File: src/rtl/multicycle_control.sv
// multicycle_control
// Control FSM for a multi-cycle RV32I datapath built around one shared ALU,
// one unified memory port and the IR/OldPC/ALUOut/Data holding registers.
// Supports R-type add/sub/and/or/xor, I-type ALU, lw, sw, beq/bne and jal.
// Memory-access states (FETCH, MEMREAD, MEMWRITE) stretch on mem_ready,
// illegal encodings park the FSM in a sticky TRAP state, and instr_retired
// pulses on the last cycle of every completed instruction.
//
// Ports:
//   clk, rst              clock, synchronous active-high reset (enters FETCH)
//   op, funct3, funct7_5  instruction fields taken from IR
//   zero                  ALU zero flag (branch resolution)
//   mem_ready             memory completes the current access this cycle
//   PCWrite, AdrSrc, MemWrite, IRWrite, RegWrite    datapath enables/selects
//   ResultSrc, ALUSrcA, ALUSrcB, ALUControl, ImmSrc datapath mux/ALU controls
//   instr_retired         one-cycle pulse on the final cycle of an instruction
//   illegal               high while in TRAP
//
// The enables depend on mem_ready/zero/funct3 of the current cycle, so the
// output decode is a Mealy function of the state register rather than a set
// of flops; registering them would shift every enable one cycle late.
module multicycle_control #(
  parameter int DATA_WIDTH = 32
) (
  input  logic       clk,
  input  logic       rst,
  input  logic [6:0] op,
  input  logic [2:0] funct3,
  input  logic       funct7_5,
  input  logic       zero,
  input  logic       mem_ready,
  output logic       PCWrite,
  output logic       AdrSrc,
  output logic       MemWrite,
  output logic       IRWrite,
  output logic       RegWrite,
  output logic [1:0] ResultSrc,
  output logic [1:0] ALUSrcA,
  output logic [1:0] ALUSrcB,
  output logic [3:0] ALUControl,
  output logic [2:0] ImmSrc,
  output logic       instr_retired,
  output logic       illegal
);

  localparam logic [6:0] OP_R   = 7'b0110011;
  localparam logic [6:0] OP_I   = 7'b0010011;
  localparam logic [6:0] OP_LW  = 7'b0000011;
  localparam logic [6:0] OP_SW  = 7'b0100011;
  localparam logic [6:0] OP_BR  = 7'b1100011;
  localparam logic [6:0] OP_JAL = 7'b1101111;

  localparam logic [3:0] ALU_ADD = 4'b0000;
  localparam logic [3:0] ALU_SUB = 4'b0001;
  localparam logic [3:0] ALU_AND = 4'b0010;
  localparam logic [3:0] ALU_OR  = 4'b0011;
  localparam logic [3:0] ALU_XOR = 4'b0100;

  typedef enum logic [3:0] {
    FETCH    = 4'd0,
    DECODE   = 4'd1,
    MEMADR   = 4'd2,
    MEMREAD  = 4'd3,
    MEMWB    = 4'd4,
    MEMWRITE = 4'd5,
    EXECR    = 4'd6,
    EXECI    = 4'd7,
    ALUWB    = 4'd8,
    BRANCH   = 4'd9,
    JAL      = 4'd10,
    TRAP     = 4'd11
  } state_t;

  state_t state_r;

  logic       pc_write_s;
  logic       adr_src_s;
  logic       mem_write_s;
  logic       ir_write_s;
  logic       reg_write_s;
  logic [1:0] result_src_s;
  logic [1:0] alu_src_a_s;
  logic [1:0] alu_src_b_s;
  logic [3:0] alu_control_s;
  logic [2:0] imm_src_s;
  logic       retired_s;
  logic       illegal_s;

  // funct3 values with a defined ALU operation in EXECR/EXECI
  function automatic logic alu_f3_legal(input logic [2:0] f3);
    case (f3)
      3'b000, 3'b100, 3'b110, 3'b111: alu_f3_legal = 1'b1;
      default:                        alu_f3_legal = 1'b0;
    endcase
  endfunction

  // funct3 -> ALU operation; sub_en selects sub for funct3 000 (R-type only)
  function automatic logic [3:0] alu_f3_decode(input logic [2:0] f3, input logic sub_en);
    case (f3)
      3'b000:  alu_f3_decode = sub_en ? ALU_SUB : ALU_ADD;
      3'b100:  alu_f3_decode = ALU_XOR;
      3'b110:  alu_f3_decode = ALU_OR;
      3'b111:  alu_f3_decode = ALU_AND;
      default: alu_f3_decode = ALU_ADD;
    endcase
  endfunction

  // State register and next-state sequencing
  always_ff @(posedge clk) begin
    if (rst) begin
      state_r <= FETCH;
    end else begin
      case (state_r)
        FETCH:    state_r <= mem_ready ? DECODE : FETCH;
        DECODE: begin
          case (op)
            OP_LW, OP_SW: state_r <= MEMADR;
            OP_R:         state_r <= EXECR;
            OP_I:         state_r <= EXECI;
            OP_BR:        state_r <= BRANCH;
            OP_JAL:       state_r <= JAL;
            default:      state_r <= TRAP;
          endcase
        end
        MEMADR:   state_r <= (op == OP_LW) ? MEMREAD : MEMWRITE;
        MEMREAD:  state_r <= mem_ready ? MEMWB : MEMREAD;
        MEMWB:    state_r <= FETCH;
        MEMWRITE: state_r <= mem_ready ? FETCH : MEMWRITE;
        EXECR:    state_r <= alu_f3_legal(funct3) ? ALUWB : TRAP;
        EXECI:    state_r <= alu_f3_legal(funct3) ? ALUWB : TRAP;
        ALUWB:    state_r <= FETCH;
        BRANCH:   state_r <= (funct3 == 3'b000 || funct3 == 3'b001) ? FETCH : TRAP;
        JAL:      state_r <= ALUWB;
        TRAP:     state_r <= TRAP;
        default:  state_r <= FETCH;
      endcase
    end
  end

  // Immediate format follows the opcode in every state
  always_comb begin
    case (op)
      OP_I, OP_LW: imm_src_s = 3'b000;
      OP_SW:       imm_src_s = 3'b001;
      OP_BR:       imm_src_s = 3'b010;
      OP_JAL:      imm_src_s = 3'b011;
      default:     imm_src_s = 3'b000;
    endcase
  end

  // Per-state control decode; anything not set for a state stays 0
  always_comb begin
    pc_write_s    = 1'b0;
    adr_src_s     = 1'b0;
    mem_write_s   = 1'b0;
    ir_write_s    = 1'b0;
    reg_write_s   = 1'b0;
    result_src_s  = 2'b00;
    alu_src_a_s   = 2'b00;
    alu_src_b_s   = 2'b00;
    alu_control_s = ALU_ADD;
    retired_s     = 1'b0;
    illegal_s     = 1'b0;
    case (state_r)
      FETCH: begin
        alu_src_b_s  = 2'b10;
        result_src_s = 2'b10;
        ir_write_s   = mem_ready;
        pc_write_s   = mem_ready;
      end
      DECODE: begin
        // OldPC + imm precomputes the branch target into ALUOut
        alu_src_a_s = 2'b01;
        alu_src_b_s = 2'b01;
      end
      MEMADR: begin
        alu_src_a_s = 2'b10;
        alu_src_b_s = 2'b01;
      end
      MEMREAD: begin
        adr_src_s = 1'b1;
      end
      MEMWB: begin
        result_src_s = 2'b01;
        reg_write_s  = 1'b1;
        retired_s    = 1'b1;
      end
      MEMWRITE: begin
        adr_src_s   = 1'b1;
        mem_write_s = 1'b1;
        retired_s   = mem_ready;
      end
      EXECR: begin
        alu_src_a_s   = 2'b10;
        alu_control_s = alu_f3_decode(funct3, funct7_5);
      end
      EXECI: begin
        alu_src_a_s   = 2'b10;
        alu_src_b_s   = 2'b01;
        alu_control_s = alu_f3_decode(funct3, 1'b0);
      end
      ALUWB: begin
        reg_write_s = 1'b1;
        retired_s   = 1'b1;
      end
      BRANCH: begin
        alu_src_a_s   = 2'b10;
        alu_control_s = ALU_SUB;
        if (funct3 == 3'b000) begin
          pc_write_s = zero;
          retired_s  = 1'b1;
        end else if (funct3 == 3'b001) begin
          pc_write_s = ~zero;
          retired_s  = 1'b1;
        end else begin
          pc_write_s = 1'b0;
          retired_s  = 1'b0;
        end
      end
      JAL: begin
        // ALUOut already holds the target from DECODE; ALU now forms PC+4
        alu_src_a_s = 2'b01;
        alu_src_b_s = 2'b10;
        pc_write_s  = 1'b1;
      end
      TRAP: begin
        illegal_s = 1'b1;
      end
      default: begin
        illegal_s = 1'b0;
      end
    endcase
  end

  // Reset masks every state-changing enable, even mid-stall or in TRAP
  assign PCWrite       = pc_write_s  & ~rst;
  assign IRWrite       = ir_write_s  & ~rst;
  assign RegWrite      = reg_write_s & ~rst;
  assign MemWrite      = mem_write_s & ~rst;
  assign instr_retired = retired_s   & ~rst;
  assign illegal       = illegal_s   & ~rst;
  assign AdrSrc        = adr_src_s;
  assign ResultSrc     = result_src_s;
  assign ALUSrcA       = alu_src_a_s;
  assign ALUSrcB       = alu_src_b_s;
  assign ALUControl    = alu_control_s;
  assign ImmSrc        = imm_src_s;

endmodule

File: config.mk
export PLATFORM = asap7
export DESIGN_NAME = multicycle_control
export DESIGN_NICKNAME = d
export VERILOG_FILES = /design/src/rtl/multicycle_control.sv
export SDC_FILE = /design/constraint.sdc
export NUM_CORES = 1
export LEC_CHECK = 0
export BUFFER_PORTS_ARGS = -buffer_cell BUFx2_ASAP7_75t_R
export CAP_MARGIN = 25
export CORE_MARGIN = 1
export CORE_UTILIZATION = 35
export CORNER = TC
export CTS_CLUSTER_SIZE = 40
export DETAILED_ROUTE_END_ITERATION = 6
export HOLD_SLACK_MARGIN = 8.0
export PLACE_DENSITY = 0.7
export SETUP_SLACK_MARGIN = 5.0
export SYNTH_ARGS = -nofsm -noshare
export SYNTH_HDL_FRONTEND = slang
export SYNTH_SLANG_ARGS = --single-unit
File: constraint.sdc
# times in ps, capacitances in fF
create_clock -name clk -period 220 [get_ports clk]
set_input_delay 22 -clock clk [delete_from_list [all_inputs] [get_ports clk]]
set_output_delay 22 -clock clk [all_outputs]
set_load 2 [all_outputs]
==> results of run 1 <==
cells by family (layout without fill, tap and decap cells):
group	count (synthesis)	count (layout)	share of synthesized area, %
compound gates	29	29	31.4
xor+xnor	3	3	4.69
fa+ha+maj	1	1	1.28
buf+inv	21	78	11.8
flops	4	4	11.4
other cells	1	2	0.427
simple gates	43	43	39.0
synthesized netlist by cell type:
cell type / number
INVx1: 12
AND4x1: 5
OR3x1: 3
OA211x2: 4
INVx4: 1
NOR3x1: 1
BUFx2: 3
XOR2x2: 3
AOI21x1: 1
NOR2x1: 4
TIELOx1: 1
DFFHQNx1: 4
OA21x2: 4
AO32x1: 4
OA31x2: 1
OR2x2: 2
NAND2x1: 3
BUFx3: 3
AO221x1: 2
MAJx2: 1
AND2x2: 11
AO33x2: 2
OR5x1: 1
AND3x1: 10
INVx2: 2
AND4x2: 1
OR4x1: 2
AO21x1: 11
cell type report:
type	instances	area [µm²]	share of cell area (%)
Timing Repair Buffer	60	5.76	32.9
Tie cell	2	0.0875	0.500
Multi-Input combinational cell	76	8.38	47.9
Inverter	15	0.787	4.50
Tap cell	38	1.11	6.33
Sequential cell	4	1.17	6.66
Clock buffer	3	0.219	1.25
layer usage:
metal / up-vias / wire [µm]
M4: 16 / 37
M5: 0 / 9
M2: 633 / 111
M3: 96 / 163
M1: 484 / -
M7: - / 0
M6: 0 / 0
metrics by stage:
step | setup slack [ps] | instances | util [%] | hold WS, ps | setup TNS, ps
2_1_floorplan | -3.43 | 103 | - | 49.1 | -4.84
3_3_place_gp | -5.41 | 179 | 53.1 | 76.1 | -8.81
3_5_place_dp | -6.28 | 179 | 53.1 | 76.3 | -15.3
4_1_cts | -35.7 | 192 | 57.7 | 40.2 | -334
5_1_grt | -43.1 | 198 | 63.8 | 41.1 | -437
6_report | -36.8 | 198 | 63.8 | 40.2 | -344
worst paths after layout:
kind                endpoint  slack [ps]  depth (start not counted)
setup / recovery     PCWrite         -37                          6
hold / removal    state_r[1]          40                          4
setup reg to reg  state_r[2]         -19                          6
hold reg to reg   state_r[2]         115                          3
power groups by stage:
| stage | logic, mW | clock network, mW | registers [mW] |
|---|---|---|---|
| floorplan | 0.177 | 0 | 0.0483 |
| global placement | 0.258 | 0 | 0.0421 |
| detailed placement | 0.260 | 0 | 0.0424 |
| CTS | 0.291 | 0.0223 | 0.0421 |
| global route | 0.351 | 0.0229 | 0.0442 |
| finish | 0.341 | 0.0221 | 0.0438 |
worst reg2reg max path, stage delays in order, from the launching register on:
cell and delay [ps]:
DFFHQNx1 70, BUFx3 36, AND4x2 39, BUFx3 21, AO21x1 18, AO32x1 24
AND2x2 20
what timing repair did:
| item | in CTS | in global routing |
|---|---|---|
| hold endpoints to repair | 0 | 0 |
| setup buffers | 9 | 6 |
| cloned | 1 | 1 |
| pin swaps | 10 | 14 |
| resized for setup | 11 | 31 |
| setup endpoints to repair | 19 | 20 |
==> run_results.csv, run 1 <==
group,metric,value,unit
worst_setup_path,worstPathCellList,"BUFx6f -> NOR2x2 -> AND3x4 -> AO33x2 -> AND2x4 -> BUFx6f",
power_and_ir_drop,p_switching,0.155,mW
layout,nets,177,
logic_synthesis,synth_seq_area_share,11.4,%
die,io_pins,35,
die,core-area,27.4,µm²
logic_synthesis,synth_area,10.3,µm²
power_and_ir_drop,clockPowerShare,5.4,%
worst_setup_path,crit_slowest_cell,"DFFHQNx1",
layout,n_antenna_cell,0,
run_status,violations,"setup timing",
placed_design,place_congestion,0.486,
global_route,gr-max-usage-layer,"M3",
power_and_ir_drop,leakagePower,21.5,nW
worst_setup_path,crit_path_frequent_cell,"BUFx6f",
power_and_ir_drop,finalPower,0.407,mW
timing,max_slew_margin,82.7,%
timing,max_freq,3.89,GHz
worst_setup_path,critPathMaxStageDelay,57,ps
die,initial_core_util,37.4,%
worst_setup_path,crit_family,"simple AND/OR/NAND/NOR gates",
worst_setup_path,worstPathMaxFanout,5,
routing,drc_errors,0,
worst_setup_path,criticalPathCategory,"reg2out",
routing,drt_wl_total,322,µm
worst_setup_path,critPathBufInv,2,
routing,firstDrtPassIters,2,
clocking,cts_tree,"built",
layout,n_fill_cell,146,
clocking,cts_hold_buffers,0,
timing,grt_setup_unrepaired,"yes",
run_status,status,"finished, violations left",
die,fp.dieH,7.41,µm
worst_setup_path,crit_required,198,ps
layout,regMostFlops,"state_r",
clocking,cts_root_buf,"BUFx2",
global_route,first_global_vias,1126,
timing,worstMarginPinSlew,55.4,ps
logic_synthesis,ys_types,28,
power_and_ir_drop,power_density,23200,nW/µm²
die,rows,19,
clocking,cts_htree_levels,1,
power_and_ir_drop,vdd_ir_drop_max,0.0124,V
global_route,grtUsagem4,2.12,%
logic_synthesis,synth_area_leader_cell,"DFFHQNx1",
logic_synthesis,ys_seq_elements,4,
layout,largestRegisters,"state_r (4)",
routing,vias,1229,
logic_synthesis,synthDominantCellAreaShare,11.4,%
die,die_x,7.41,µm
worst_hold_path,min-delay-start,"op[4]",
global_route,globalRoutem3Util,13.3,%
global_route,overflow,0,
worst_setup_path,cp.arrival,235,ps
logic_synthesis,syn_avg_cell_area,0.100,µm²
placed_design,hpwl,220,µm
timing,setup_ws,-36.8,ps
clocking,clkSinkCount,4,
timing,hold_violations,0,
worst_hold_path,hp-class,"in2reg",
timing,skew,1.57,ps
power_and_ir_drop,p_int,0.252,mW
placed_design,portBuffers,32,
timing,slew_violations,0,
timing,fin_crit,257,ps
layout,drive_above_1_share,62.5,%
layout,layout.cells.most_common,"BUFx3",
power_and_ir_drop,swShare,38.2,%
global_route,grt_start_max_net_pins,11,
clocking,cts-buffers-inserted,3,
layout,design_area,17.5,µm²
layout,largest_reg_flops,4,
power_and_ir_drop,seq_power_share,10.8,%
worst_setup_path,r2r-start,"state_r[0]",
timing,fin_crit_sh,117,%
layout,final_cell_mix,"BUFx3 (30), BUFx2 (20), BUFx6f (13)",
placed_design,place_area,14.6,µm²
flow_run,maxCapViolCount,0,
power_and_ir_drop,combPwrFrac,83.8,%
routing,wl_per_cell,1.63,µm
routing,drtIter0Drc,20,
routing,ant_nets,0,
global_route,grt_pass1_wl,472,µm
clocking,clock_latency,34,ps
die,dieArea,54.9,µm²
global_route,use_m2,12.8,%
routing,vias_per_cell,6.21,
worst_setup_path,critPathLaunchType,"register",
layout,syn_to_final_growth,70.8,%
logic_synthesis,synthCells,102,
worst_setup_path,worstSetupEndpointType,"output port",
logic_synthesis,yosysWarnings,1,
global_route,grt.total_usage,6.25,%
clocking,clk_pin_slew,9,ps
timing,setup_viol,18,
logic_synthesis,synth_top_cells_by_area,"DFFHQNx1 (11%), AND2x2 (9.4%), AO21x1 (9.4%)",
worst_setup_path,worstSetupStartpoint,"state_r[3]",
clocking,cts_buffer_depth,2,
Note: power is estimated with default switching activity, not from simulation.
==> inputs of run 2 (changes only) <==
- SETUP_SLACK_MARGIN: 5.0 -> 50.0
==> run_results.csv, run 2 (synthesis results as in run 1) <==
group,metric,value,unit
run_status,status,"finished, violations left",
run_status,violations,"setup timing",
worst_setup_path,worstPathCellList,"BUFx6f -> BUFx6f -> AND2x4 -> AO32x1 -> AO21x1 -> BUFx3",
worst_setup_path,critPathMaxStageDelay,68,ps
timing,max_slew_margin,84.9,%
flow_run,maxCapViolCount,0,
die,io_pins,35,
die,initial_core_util,37.4,%
power_and_ir_drop,seq_power_share,10.7,%
timing,hold_violations,0,
timing,fin_crit,263,ps
routing,firstDrtPassIters,2,
routing,ant_nets,0,
global_route,grt.total_usage,7.39,%
layout,regMostFlops,"state_r",
worst_setup_path,critPathBufInv,3,
die,rows,19,
layout,largest_reg_flops,4,
power_and_ir_drop,p_int,0.281,mW
worst_setup_path,crit_slowest_cell,"DFFHQNx2",
worst_setup_path,cp.arrival,242,ps
layout,seq_area,1.20,µm²
worst_hold_path,hp-class,"in2reg",
layout,final_util,66.8,%
clocking,cts_tree,"built",
worst_hold_path,holdPathEnd,"state_r[1]",
worst_setup_path,criticalPathCategory,"reg2out",
timing,setup_ws,-43.5,ps
die,fp.dieH,7.41,µm
routing,drt_wl_total,348,µm
worst_setup_path,crit_path_frequent_cell,"BUFx6f",
routing,drtIter0Drc,25,
worst_setup_path,r2r-start,"state_r[1]",
worst_hold_path,min_path_cells,4,
die,dieArea,54.9,µm²
layout,multi_input_area,8.37,µm²
worst_setup_path,rr_endpoint,"state_r[1]",
routing,drc_errors,0,
clocking,cts_buffer_depth,2,
timing,fin_crit_sh,120,%
placed_design,place_area,15.0,µm²
clocking,clock_latency,36,ps
global_route,grt_pass1_wl,541,µm
clocking,cts-buffers-inserted,3,
worst_setup_path,r2r_slack,-23,ps
layout,final_cell_mix,"BUFx3 (35), BUFx2 (17), BUFx6f (17)",
worst_setup_path,crit_required,198,ps
layout,nets,182,
routing,wl_per_cell,1.71,µm
power_and_ir_drop,finalPower,0.446,mW
timing,slew_violations,0,
placed_design,portBuffers,32,
timing,setup_viol,20,
clocking,clkSinkCount,4,
placed_design,place_congestion,0.495,
clocking,clk_pin_slew,10,ps
worst_setup_path,reg2reg_depth,7,
global_route,overflow,0,
worst_setup_path,crit_family,"flip-flops",
layout,largestRegisters,"state_r (4)",
routing,vias,1236,
layout,n_fill_cell,137,
timing,grt_setup_unrepaired,"yes",
layout,n_antenna_cell,0,
global_route,grt_start_max_net_pins,9,
power_and_ir_drop,leakagePower,22.5,nW
power_and_ir_drop,swShare,37.1,%
power_and_ir_drop,clockPowerShare,6.3,%
worst_setup_path,worstPathMaxFanout,4,
worst_setup_path,critPathLaunchType,"register",
placed_design,dp_slack,-12.7,ps
layout,drive_above_1_share,66.3,%
placed_design,hpwl,231,µm
worst_hold_path,min-delay-start,"op[4]",
clocking,cts_root_buf,"BUFx2",
routing,vias_per_cell,6.06,
power_and_ir_drop,combPwrFrac,83.0,%
die,core-area,27.4,µm²
power_and_ir_drop,p_switching,0.166,mW
power_and_ir_drop,vdd_ir_drop_max,0.0128,V
clocking,cts_htree_levels,1,
power_and_ir_drop,power_density,24300,nW/µm²
layout,syn_to_final_growth,78.8,%
timing,tns,-531,ps
timing,skew,1.95,ps
layout,design_area,18.3,µm²
global_route,first_global_vias,1210,
layout,layout.cells.most_common,"BUFx3",
clocking,cts_hold_buffers,0,
timing,max_freq,3.80,GHz
worst_setup_path,worstSetupEndpointType,"output port",
timing,worstMarginPinSlew,48.4,ps
die,die_x,7.41,µm
[run 2: metrics by stage]
step | std cells | hold slack [ps]
floorplan | 103 | 46.4
global placement | 183 | 73.8
detailed placement | 183 | 74.6
CTS | 200 | 37.7
global route | 204 | 34.4
finish | 204 | 34.3
[run 2: final cells by class]
type | instances | share of cell area (%)
multi-input combinational | 76 | 45.7
timing repair buffer | 65 | 35.4
sequential | 4 | 6.52
tap | 38 | 6.05
inverter | 15 | 4.30
clock buffer | 4 | 1.59
tie | 2 | 0.477
[run 2: power groups by stage]
| stage | clock, mW | combinational, mW | sequential, mW |
|---|---|---|---|
| final | 0.0281 | 0.370 | 0.0479 |
| after global routing | 0.0294 | 0.382 | 0.0482 |
| after CTS | 0.0281 | 0.322 | 0.0454 |
| after detailed placement | 0 | 0.267 | 0.0493 |
| after global placement | 0 | 0.265 | 0.0487 |
| after floorplan | 0 | 0.180 | 0.0493 |
[run 2: how the worst max path moves through the flow]
stage | startpoint | end | slack (ps) | depth (start not counted)
after floorplan | state_r[3] | instr_retired | -1 | 4
after global placement | state_r[1] | PCWrite | -10 | 5
after detailed placement | state_r[1] | PCWrite | -13 | 5
after CTS | state_r[1] | instr_retired | -39 | 6
after global routing | state_r[1] | instr_retired | -50 | 6
final | state_r[1] | instr_retired | -43 | 6
[run 2: layer usage]
metal  global-route usage [%]  wire length (µm)
M2                       13.6               109
M3                       17.1               187
M4                       2.12                38
M5                       2.61                13
M6                          0                 0
M7                          0                 0
[run 2: what timing repair did]
item | 4_1_cts | 5_1_grt
resized for setup | 29 | 24
setup buffers | 12 | 4
endpoints found under the setup margin | 21 | 21
pin swaps | 8 | 10
cloned | 1 | 0
[run 2: tightest hold or removal path: stages]
cell and delay, ps:
BUFx3 17, INVx1 8, AND3x1 14, OA21x2 22
==> inputs of run 3 (changes only) <==
- CORE_UTILIZATION: 35 -> 40
- PLACE_DENSITY: 0.7 -> 0.77
==> run_results.csv, run 3 (synthesis results as in run 1) <==
group,metric,value,unit
worst_setup_path,critPathMaxStageDelay,52,ps
timing,worstMarginPinSlew,48.0,ps
placed_design,hpwl,221,µm
worst_setup_path,crit_slowest_cell,"DFFHQNx1",
layout,largestRegisters,"state_r (4)",
global_route,grtUsagem4,2.42,%
timing,hold_violations,0,
routing,drc_errors,0,
clocking,cts_tree,"built",
worst_setup_path,worstPathCellList,"BUFx6f -> BUFx6f -> XOR2x2 -> AND4x2 -> AO21x1 -> BUFx3",
routing,ant_nets,0,
timing,max_freq,3.82,GHz
layout,largest_reg_flops,4,
clocking,clk_pin_slew,12,ps
layout,syn_to_final_growth,72.4,%
placed_design,placed_cells,180,
clocking,cts_htree_levels,1,
power_and_ir_drop,leakagePower,21.9,nW
global_route,globalRoutem3Util,18.8,%
layout,layout.cells.most_common,"BUFx3",
die,rows,18,
clocking,clock_latency,36,ps
worst_setup_path,criticalPathCategory,"reg2out",
layout,drive_above_1_share,64.6,%
die,fp.dieH,7.06,µm
routing,drtIter0Drc,24,
worst_setup_path,critPathLaunchType,"register",
power_and_ir_drop,seq_power_share,10.5,%
worst_setup_path,worstSetupEndpointType,"output port",
power_and_ir_drop,clockPowerShare,6.8,%
layout,nets,177,
layout,n_antenna_cell,0,
power_and_ir_drop,p_int,0.265,mW
timing,fin_crit,262,ps
global_route,grt.total_usage,7.89,%
run_status,violations,"setup timing",
clocking,cts_root_buf,"BUFx2",
worst_setup_path,cp.arrival,240,ps
routing,vias,1218,
power_and_ir_drop,power_density,23700,nW/µm²
power_and_ir_drop,p_switching,0.154,mW
global_route,use_m2,13.6,%
global_route,overflow,0,
die,dieArea,49.9,µm²
placed_design,place_congestion,0.506,
routing,wl_per_cell,1.63,µm
routing,vias_per_cell,6.18,
clocking,clkSinkCount,4,
timing,setup_viol,20,
routing,drt_wl_total,322,µm
placed_design,portBuffers,32,
timing,skew,2.01,ps
power_and_ir_drop,vdd_ir_drop_max,0.0116,V
timing,grt_setup_unrepaired,"yes",
clocking,cts_buffer_depth,2,
global_route,first_global_vias,1228,
timing,setup_ws,-42.0,ps
global_route,grt_start_max_net_pins,11,
die,io_pins,35,
timing,max_slew_margin,85.0,%
worst_hold_path,hp-class,"in2reg",
worst_setup_path,crit_path_frequent_cell,"BUFx6f",
die,initial_core_util,42.0,%
global_route,grt_pass1_wl,511,µm
placed_design,dp_slack,-10.5,ps
die,core-area,24.4,µm²
clocking,cts-buffers-inserted,3,
layout,final_cell_mix,"BUFx3 (25), BUFx2 (20), BUFx6f (19)",
timing,slew_violations,0,
timing,fin_crit_sh,119,%
routing,firstDrtPassIters,4,
flow_run,maxCapViolCount,0,
power_and_ir_drop,combPwrFrac,82.7,%
power_and_ir_drop,swShare,36.8,%
die,die_x,7.06,µm
worst_setup_path,worstPathMaxFanout,10,
layout,instances_no_fill,197,
global_route,gr-max-usage-layer,"M3",
run_status,status,"finished, violations left",
worst_setup_path,crit_required,198,ps
layout,regMostFlops,"state_r",
## run 3: final timing paths
path,start,end,slack (ps),cells past startpoint
setup reg to reg,state_r[1],state_r[2],-12,7
hold / removal,op[4],state_r[1],34,4
hold reg to reg,state_r[2],state_r[3],112,3
setup / recovery,state_r[3],instr_retired,-42,6
## run 3: per-stage QoR
stage                     hold WS [ps]  cell area (µm²)  power, mW  setup TNS (ps)  utilization [%]
after floorplan                   46.4             10.5      0.230           -1.41                -
after global placement            73.4             14.8      0.308           -22.2             60.8
after detailed placement          74.1             14.8      0.310           -29.0             60.8
after CTS                         38.2             16.8      0.390            -366             68.9
after global routing              34.7             17.7      0.432            -539             72.4
final                             34.2             17.7      0.419            -434             72.4
## run 3: critical path: cells and delay by family (launching register included)
kind / cells / cell delay, ps
flip-flops: 1 / 52
buffers and inverters: 3 / 64
AO/OA/AOI/OAI: 1 / 18
XOR/XNOR: 1 / 31
AND/OR/NAND/NOR: 1 / 37
## run 3: what timing repair did
action / 4_1_cts / 5_1_grt
gates resized for setup: 32 / 17
pin swaps: 12 / 3
setup buffers: 10 / 2
setup endpoints to repair: 21 / 21
hold buffers: 0 / 0
cloned: 1 / 0
## run 3: power groups by stage
stage | clock network [mW] | registers [mW] | logic (mW)
2_1_floorplan | 0 | 0.0493 | 0.180
3_3_place_gp | 0 | 0.0479 | 0.260
3_5_place_dp | 0 | 0.0483 | 0.262
4_1_cts | 0.0284 | 0.0437 | 0.318
5_1_grt | 0.0299 | 0.0443 | 0.358
6_report | 0.0285 | 0.0439 | 0.347
## run 3: cell type report
type | instances | area, µm²
Clock buffer | 4 | 0.292
Inverter | 15 | 0.816
Sequential cell | 4 | 1.18
Fill cell | 124 | 6.74
Timing Repair Buffer | 60 | 6.12
Tap cell | 36 | 1.05
Multi-Input combinational cell | 76 | 8.12
Tie cell | 2 | 0.0875
## run 3: layer usage
layer,vias up,wire length [µm]
M1,485,-
M2,621,100
M3,91,174
M4,21,32
M5,0,14
M6,0,0
M7,-,0
